$ cat src/rtl/cv32e41s_rvfi_pkg.sv
// cv32e41s_rvfi_pkg: RVFI trap/interrupt info types and the trace record carried by the trace FIFO.
package cv32e41s_rvfi_pkg;

    localparam int TRACE_DROP_CNT_W = 16;

    typedef struct packed {
        logic       trap;
        logic       exception;
        logic [5:0] exception_cause;
        logic       debug;
        logic [2:0] debug_cause;
        logic [1:0] cause_type;
        logic       clicptr;
    } rvfi_trap_t;

    typedef struct packed {
        logic        intr;
        logic        exception;
        logic        interrupt;
        logic [10:0] cause;
    } rvfi_intr_t;

    typedef enum logic {
        TRACE_REC  = 1'b0,
        TRACE_DROP = 1'b1
    } rvfi_trace_kind_e;

    typedef struct packed {
        rvfi_trace_kind_e              kind;
        logic [63:0]                   order;
        logic [31:0]                   pc_rdata;
        logic [31:0]                   insn;
        rvfi_trap_t                    trap;
        rvfi_intr_t                    intr;
        logic [4:0]                    rd_addr;
        logic [31:0]                   rd_wdata;
        logic [TRACE_DROP_CNT_W-1:0]   drop_cnt;
    } rvfi_trace_rec_t;

endpackage

$ cat src/rtl/cv32e41s_rvfi_trace_ram.sv
// cv32e41s_rvfi_trace_ram: trace record storage, one write port and a combinational read, data not reset.
module cv32e41s_rvfi_trace_ram
    import cv32e41s_rvfi_pkg::*;
#(
    parameter int DEPTH = 4
) (
    input  logic                     clk,
    input  logic                     we,
    input  logic [$clog2(DEPTH)-1:0] waddr,
    input  rvfi_trace_rec_t          wdata,
    input  logic [$clog2(DEPTH)-1:0] raddr,
    output rvfi_trace_rec_t          rdata
);

    rvfi_trace_rec_t mem [DEPTH];

    always_ff @(posedge clk) begin
        if (we) mem[waddr] <= wdata;
    end

    assign rdata = mem[raddr];

endmodule

$ cat src/rtl/cv32e41s_rvfi_trace_fifo.sv
// cv32e41s_rvfi_trace_fifo: buffers RVFI retirements for a trace sink; never stalls the core,
// overflow drops are counted and reported by a single DROP marker once a slot frees.
module cv32e41s_rvfi_trace_fifo
    import cv32e41s_rvfi_pkg::*;
#(
    parameter int DEPTH = 4,
    parameter int CNT_W = TRACE_DROP_CNT_W
) (
    input  logic                     clk,
    input  logic                     rst_n,
    input  logic                     trace_en_i,
    input  logic                     flush_i,
    input  logic                     rvfi_valid_i,
    input  logic [63:0]              rvfi_order_i,
    input  logic [31:0]              rvfi_pc_rdata_i,
    input  logic [31:0]              rvfi_insn_i,
    input  rvfi_trap_t               rvfi_trap_i,
    input  rvfi_intr_t               rvfi_intr_i,
    input  logic [4:0]               rvfi_rd_addr_i,
    input  logic [31:0]              rvfi_rd_wdata_i,
    output logic                     trace_valid_o,
    input  logic                     trace_ready_i,
    output rvfi_trace_rec_t          trace_rec_o,
    output logic [$clog2(DEPTH):0]   fifo_level_o,
    output logic                     overflow_o
);

    localparam int AW = $clog2(DEPTH);
    localparam logic [0:0] CAPTURE  = 1'b0;
    localparam logic [0:0] DROPPING = 1'b1;

    logic [AW:0]      wptr, rptr;
    logic [0:0]       state;
    logic [CNT_W-1:0] drop_cnt, drop_sat;
    logic             full, empty, cap, pop, we;
    rvfi_trace_rec_t  wrec, rrec;

    // full/empty come from registered pointers only, so a pop never frees a slot for a same-cycle push
    assign full     = (wptr[AW] != rptr[AW]) && (wptr[AW-1:0] == rptr[AW-1:0]);
    assign empty    = wptr == rptr;
    assign cap      = rvfi_valid_i && trace_en_i;
    assign pop      = !flush_i && !empty && trace_ready_i;
    assign drop_sat = &drop_cnt ? drop_cnt : drop_cnt + CNT_W'(cap);
    assign we       = !flush_i && !full && (state == DROPPING || cap);

    always_comb begin
        wrec = '0;
        if (state == DROPPING) begin
            wrec.kind     = TRACE_DROP;
            wrec.drop_cnt = TRACE_DROP_CNT_W'(drop_sat);
        end else begin
            wrec.kind     = TRACE_REC;
            wrec.order    = rvfi_order_i;
            wrec.pc_rdata = rvfi_pc_rdata_i;
            wrec.insn     = rvfi_insn_i;
            wrec.trap     = rvfi_trap_i;
            wrec.intr     = rvfi_intr_i;
            wrec.rd_addr  = rvfi_rd_addr_i;
            wrec.rd_wdata = rvfi_rd_wdata_i;
        end
    end

    always_ff @(posedge clk or negedge rst_n) begin
        if (!rst_n) begin
            wptr       <= '0;
            rptr       <= '0;
            state      <= CAPTURE;
            drop_cnt   <= '0;
            overflow_o <= 1'b0;
        end else if (flush_i) begin
            wptr       <= '0;
            rptr       <= '0;
            state      <= CAPTURE;
            drop_cnt   <= '0;
            overflow_o <= 1'b0;
        end else begin
            if (we) wptr <= wptr + (AW+1)'(1);
            if (pop) rptr <= rptr + (AW+1)'(1);
            if (state == CAPTURE) begin
                if (cap && full) begin
                    drop_cnt   <= CNT_W'(1);
                    overflow_o <= 1'b1;
                    state      <= DROPPING;
                end
            end else if (full) begin
                drop_cnt <= drop_sat;
            end else begin
                drop_cnt <= '0;
                state    <= CAPTURE;
            end
        end
    end

    cv32e41s_rvfi_trace_ram #(
        .DEPTH (DEPTH)
    ) u_ram (
        .clk   (clk),
        .we    (we),
        .waddr (wptr[AW-1:0]),
        .wdata (wrec),
        .raddr (rptr[AW-1:0]),
        .rdata (rrec)
    );

    assign trace_valid_o = !empty;
    assign trace_rec_o   = empty ? '0 : rrec;
    assign fifo_level_o  = wptr - rptr;

    a_no_write_full: assert property (@(posedge clk) disable iff (!rst_n) we |-> !full);
    a_no_pop_empty:  assert property (@(posedge clk) disable iff (!rst_n) pop |-> !empty);
    a_level_bound:   assert property (@(posedge clk) disable iff (!rst_n) fifo_level_o <= (AW+1)'(DEPTH));

endmodule
$ cat config.mk
export PLATFORM = asap7
export DESIGN_NAME = cv32e41s_rvfi_trace_fifo
export DESIGN_NICKNAME = d
export VERILOG_FILES = /design/src/rtl/cv32e41s_rvfi_pkg.sv /design/src/rtl/cv32e41s_rvfi_trace_ram.sv /design/src/rtl/cv32e41s_rvfi_trace_fifo.sv
export SDC_FILE = /design/constraint.sdc
export NUM_CORES = 1
export LEC_CHECK = 0
export ABC_AREA = 1
export BUFFER_PORTS_ARGS = -buffer_cell BUFx3_ASAP7_75t_R
export CAP_MARGIN = 20
export CORE_ASPECT_RATIO = 0.5
export CORE_MARGIN = 1
export CORE_UTILIZATION = 68
export CORNER = TC
export CTS_BUF_LIST = BUFx8_ASAP7_75t_R
export DETAILED_ROUTE_END_ITERATION = 8
export PLACE_DENSITY_LB_ADDON = 0.15
export SETUP_SLACK_MARGIN = 15.0
export SYNTH_ARGS = -nofsm -noshare
export SYNTH_HDL_FRONTEND = slang
export SYNTH_HIERARCHICAL = 1
export SYNTH_MINIMUM_KEEP_SIZE = 0
export SYNTH_SLANG_ARGS = --single-unit
$ cat constraint.sdc
# times in ps, capacitances in fF
create_clock -name clk -period 580 [get_ports clk]
set_clock_uncertainty 5 [all_clocks]
set_input_delay 87 -clock clk [delete_from_list [all_inputs] [get_ports clk]]
set_output_delay 87 -clock clk [all_outputs]
set_load 2 [all_outputs]
==> flow_summary.ini, run 1 <==
[outcome]
outcome = finished with violations
violations = slew limit

[critical_path]
crit_arrival_ps = 469
path_class = flip-flop to primary output
critPathRequiredTime_ps = 488
cp_max_fo = 94
cp-end-kind = primary output
cp-start-kind = flip-flop

[route]
drt-initial-drc-count = 778
wl_um = 16070
vias_per_cell = 7.469
routed-via-count = 53220
routedWlPerCell_um = 2.255
drtPass1Iterations = 4
drc_errors = 0
antenna_left = 0

[final_layout]
diodes = 0
nets = 7029
area_growth_pct = 5.573
drive_gt1_frac = 0.1650
design_area_sq_um = 840.5
n_fill_cell = 6131

[floorplanning]
die_h_um = 26.20
coreArea_sq_um = 1161
die_area_sq_um = 1320
rows = 89
pin_count = 416
start_util = 0.6855
fp.dieW_um = 50.39

[timing]
fin_tns_setup_ps = 0
slew_headroom = -0.4206
fin_crit_sh = 0.9678
max_freq_mhz = 1782
final_hold_viol_count = 0
setup_viol = 0
rsz0062_at_grt = no
slew_violations = 337
tightest_slew_ps = 454.6
min_period_ps = 561.3

[placement]
io_buffers = 415
gp_congestion = 0.5672
place_area_sq_um = 815.0
dpl.hpwl_um = 10150

[grt]
globalRouteOverflowTotal = 0
grt_pass1_wl_um = 25540
grt_use_total = 0.1463
grt_pass1_vias = 51800
grt_max_degree = 171

[min_path]
hold_class = input port to async pin

[yosys]
synth_top_cell_area_share = 0.3091
async_flop_share = 0.02765
syn_area_per_cell_sq_um = 0.1192
ys_top_cells_by_count = OAI21x1 (1716), NOR2x1 (1102), INVx1 (1096)
yosysMostFrequentCell = OAI21x1
yosys_warnings = 33
synth_area_leader_cell = DFFHQNx1
ys_types = 32
synthCells = 6679
synth_seq_cells = 868
synth_area_sq_um = 796.2
ys_top_cells_by_area = DFFHQNx1 (31%), OAI21x1 (25%), NOR2x1 (12%), NAND3x1 (8.7%), INVx1 (6.0%)
synth-main-ff-cell = DFFHQNx1
ys_seq_area_frac = 0.3205

[pwr]
ir_worst_vdd_uv = 2796
leakagePower_nw = 734.6
p_per_area_nw_per_um2 = 6869
total_power_w = 0.005773

[clock_tree]
clockRootBuffer = BUFx8
clkLatencyLatePin_ps = 101
clk_path_buf_depth = 3
cts.sinks = 868
cts.clk_slew.worst_paths_ps = 16
cts_tree = done
cts-buffers-inserted = 93
htreeDepth = 3

[flow_run]
maxCapViolCount = 0
## worst max-delay path, stage by stage, from the launching register on
cell and delay, ps:
DFFASRHQNx1 78, INVx4 32, BUFx6f 29, BUFx10 28, OAI21x1 42, NOR2x1 18, NOR2x1 16, AND2x2 21
BUFx3 19
## layout make-up
type / count / area [sq um] / share of cell area
repair buffers: 549 / 54.60 / 0.06496
well taps: 223 / 6.503 / 0.007736
inverters: 1104 / 49.13 / 0.05846
tie cells: 24 / 1.050 / 0.001249
multi-input cells: 4188 / 450.7 / 0.5362
clock inverters: 50 / 2.552 / 0.003036
clock buffers: 119 / 20.82 / 0.02477
flip-flops and latches: 868 / 255.2 / 0.3036
## metrics by stage
stage	utilization	setup WS (ps)	hold WS (ps)	cells
floorplan	-	204.2	51.38	6702
global placement	0.7018	127.3	58.03	6936
detailed placement	0.7018	119.9	58.60	6936
CTS	0.7223	22.58	2.032	7111
global route	0.7237	13.49	2.779	7125
finish	0.7237	18.68	11.05	7125
## worst paths after layout
check                                             from                          to  slack (ps)  cells after the start
worst min register to register  overflow_o$_DFFE_PN0P_      overflow_o$_DFFE_PN0P_          58                      1
worst max-delay path               rptr[0]$_DFFE_PN0P_            trace_rec_o[165]          19                      8
max in group asynchronous                        rst_n     drop_cnt[1]$_DFFE_PN0P_         483                      4
min in group clk                               flush_i      overflow_o$_DFFE_PN0P_          20                      3
worst min-delay path                             rst_n    drop_cnt[11]$_DFFE_PN0P_          11                      3
worst max register to register     rptr[2]$_DFFE_PN0P_  u_ram/mem[1][83]$_DFFE_PP_          54                      8
## where the power goes
part,internal (W),leakage [nW],switching [W]
Clock,0.000710,30.3,0.000645
Combinational,0.000746,511,0.00115
Sequential,0.00229,193,0.000226
Total,0.00375,735,0.00202
## per-layer routing
metal	routed length [um]	track usage	share of wire	vias up
M1	-	-	-	20940
M2	5748	0.3268	0.36	29040
M3	8532	0.3296	0.53	2754
M4	1364	0.02486	0.085	482
M5	423	0.02339	0.026	2
M6	0	0	0	0
M7	0	0	0	-
## kinds of logic (layout without fill, tap and decap cells)
logic type,count (synthesis),count (layout),synth area share
xor gates and xnor gates,8,8,0.001630
DFF,868,868,0.3205
adders and majority gates,1,1,0.0002564
AOI/OAI and AO/OA,1741,1741,0.2548
buffers and inverters,1623,1822,0.1135
other,1,24,0.00005494
and+or+nand+nor,2437,2438,0.3092
## sequential cells by signal (all words and copies together) (netlist names)
| signal | flops |
|---|---|
| state | 1 |
| drop_cnt | 16 |
| overflow_o | 1 |
| rptr | 3 |
| wptr | 3 |
| u_ram/mem | 844 |
## layout by cell type, fill, tap and decap left out, drive strengths merged
master	n
NOR2	1104
AOI21	15
INV	1153
XOR2	5
OAI21	1716
DFFASRHQN	24
AO21	6
NOR3	2
OR3	2
OA21	4
NAND3	432
NAND2	477
XNOR2	3
TIEHI	24
FA	1
OR2	2
AND2	418
DFFHQN	844
CKINVDC	1
BUF	668
AND3	1
## what timing repair did
action                     4_1_cts  5_1_grt
resized for setup                2        1
setup buffers                    1       13
cloned                           1        0
setup endpoints to repair       79       74
hold buffers                     4        0
pin swaps                        1        1
hold endpoints to repair        25        0
No activity file was read; power rests on OpenSTA's default activity.
==> inputs of run 2 (changes only) <==
--- a/config.mk
+++ b/config.mk
@@ -14,7 +14,7 @@
 export CORNER = TC
 export CTS_BUF_LIST = BUFx8_ASAP7_75t_R
 export DETAILED_ROUTE_END_ITERATION = 8
-export PLACE_DENSITY_LB_ADDON = 0.15
+export PLACE_DENSITY = 0.95
 export SETUP_SLACK_MARGIN = 15.0
 export SYNTH_ARGS = -nofsm -noshare
 export SYNTH_HDL_FRONTEND = slang
==> flow_summary.ini, run 2 (synthesis gave the netlist of run 1 again) <==
[flow_run]
maxCapViolCount = 0

[route]
routedWlPerCell_um = 2.193
wl_um = 15660
routed-via-count = 53310
vias_per_cell = 7.464
drtPass1Iterations = 6
antenna_left = 0
drt-initial-drc-count = 928
drc_errors = 0

[clock_tree]
cts_tree = done
cts.clk_slew.worst_paths_ps = 17
clk_path_buf_depth = 3
cts-buffers-inserted = 92
cts.sinks = 868
clkLatencyLatePin_ps = 99
htreeDepth = 3
clockRootBuffer = BUFx8

[grt]
grt_pass1_wl_um = 24880
grt_pass1_vias = 50400
grt_use_total = 0.1423
grt_max_degree = 130
globalRouteOverflowTotal = 0

[final_layout]
diodes = 0
regMostFlops = u_ram/mem
final_common_cell = OAI21x1
final_cell_mix = OAI21x1 (1716), INVx1 (1129), NOR2x1 (1101)
multi_input_area_sq_um = 451.0
nets = 7052
seq_area_sq_um = 255.2
largest_reg_flops = 844
drive_gt1_frac = 0.1665
reg_top3 = u_ram/mem x844, drop_cnt x16
area_growth_pct = 5.576
n_fill_cell = 5233

[min_path]
min-delay-start = trace_ready_i
hold_class = input port to flip-flop

[critical_path]
critPathLaunch = rptr[0]$_DFFE_PN0P_
r2r_start = wptr[1]$_DFFE_PN0P_
critPathRequiredTime_ps = 488
crit_path_top_delay_cell = DFFASRHQNx1
cp-end-kind = primary output
cp_top_family = buffers and inverters
slowest_delay_ps = 78
path_cells = INVx5, CKINVDCx14, BUFx10, NOR2x1, NOR2x1, NOR2x1, AND2x2, BUFx3
crit_arrival_ps = 474
cp-start-kind = flip-flop
cp_max_fo = 55
path_class = flip-flop to primary output
critPathBufInv = 4
path_common_cell = NOR2x1

[floorplanning]
pin_count = 416
start_util = 0.6855
die_area_sq_um = 1320
coreArea_sq_um = 1161
rows = 89
fp.dieW_um = 50.39
die_h_um = 26.20

[placement]
gp_congestion = 0.5683
dpl.hpwl_um = 10200
io_buffers = 415

[timing]
rsz0062_at_grt = yes
fin_crit_sh = 0.9759
min_period_ps = 566.0
slew_violations = 35
slew_headroom = -0.06926
max_freq_mhz = 1767
tightest_slew_ps = 342.2
setup_viol = 0
final_hold_viol_count = 0
fin_tns_setup_ps = 0
hold_ws_ps = 18.37

[pwr]
leakagePower_nw = 734.9
ir_worst_vdd_uv = 3052
p_per_area_nw_per_um2 = 6795

[outcome]
outcome = finished with violations
violations = slew limit
[run 2: cell count changes in the layout (fill, tap and decap cells not counted), moves of 5 or more]
cell,change
BUFx3,+29
BUFx10,-5
AND2x2,-8
AND2x4,+8
INVx1,+5
BUFx8,-8
[run 2: path summary, 6_finish.rpt]
kind | end | slack, ps | cells past startpoint
worst max-delay path | trace_rec_o[85] | 14 | 8
worst min-delay path | rptr[1]$_DFFE_PN0P_ | 18 | 3
worst max register to register | u_ram/mem[0][198]$_DFFE_PP_ | 56 | 6
worst min register to register | overflow_o$_DFFE_PN0P_ | 55 | 1
max in group asynchronous | drop_cnt[9]$_DFFE_PN0P_ | 467 | 5
min in group asynchronous | drop_cnt[8]$_DFFE_PN0P_ | 22 | 4
[run 2: metal layers]
layer	GRT usage	vias up	wire, um
M2	0.3144	28520	5267
M4	0.02481	563	1569
M7	0.0006420	-	8
M1	-	20970	-
M6	0.0004659	2	8
M3	0.3174	3242	8258
M5	0.02935	6	550
[run 2: tightest hold or removal path, cell delays in order]
cell	delay, ps
BUFx3	14
AO21x1	24
OAI21x1	11
[run 2: timing repair]
action / CTS / global route
pin swaps: 0 / 5
setup buffers: 2 / 5
hold buffers: 5 / 0
endpoints found under the setup margin: 86 / 124
resized for setup: 2 / 14
endpoints found under the hold margin: 25 / 0
[run 2: where the power goes]
part           internal [W]  switching [W]  leakage (nW)  total, W
Clock              0.000660       0.000638          28.3   0.00130
Combinational      0.000743        0.00115           514   0.00190
Sequential          0.00229       0.000225           193   0.00252
Total               0.00369        0.00202           735   0.00571
[run 2: cell type report]
| class | instances | area share |
|---|---|---|
| Clock inverter | 52 | 0.003174 |
| Inverter | 1104 | 0.05849 |
| Tie cell | 24 | 0.001249 |
| Timing Repair Buffer | 574 | 0.06624 |
| Tap cell | 223 | 0.007736 |
| Multi-Input combinational cell | 4187 | 0.5366 |
| Clock buffer | 110 | 0.02290 |
| Sequential cell | 868 | 0.3036 |
[run 2: per-stage QoR]
| step | std cells | utilization | instance area [sq um] | total power (W) | setup WS [ps] |
|---|---|---|---|---|---|
| detailed placement | 6967 | 0.7031 | 816.6 | 0.004457 | 117.4 |
| finish | 7142 | 0.7238 | 840.6 | 0.005711 | 13.97 |
| global route | 7142 | 0.7238 | 840.6 | 0.005884 | 6.553 |
| floorplan | 6702 | - | 797.2 | 0.004135 | 204.2 |
| global placement | 6967 | 0.7031 | 816.6 | 0.004424 | 122.9 |
| CTS | 7136 | 0.7225 | 839.1 | 0.005702 | 17.76 |
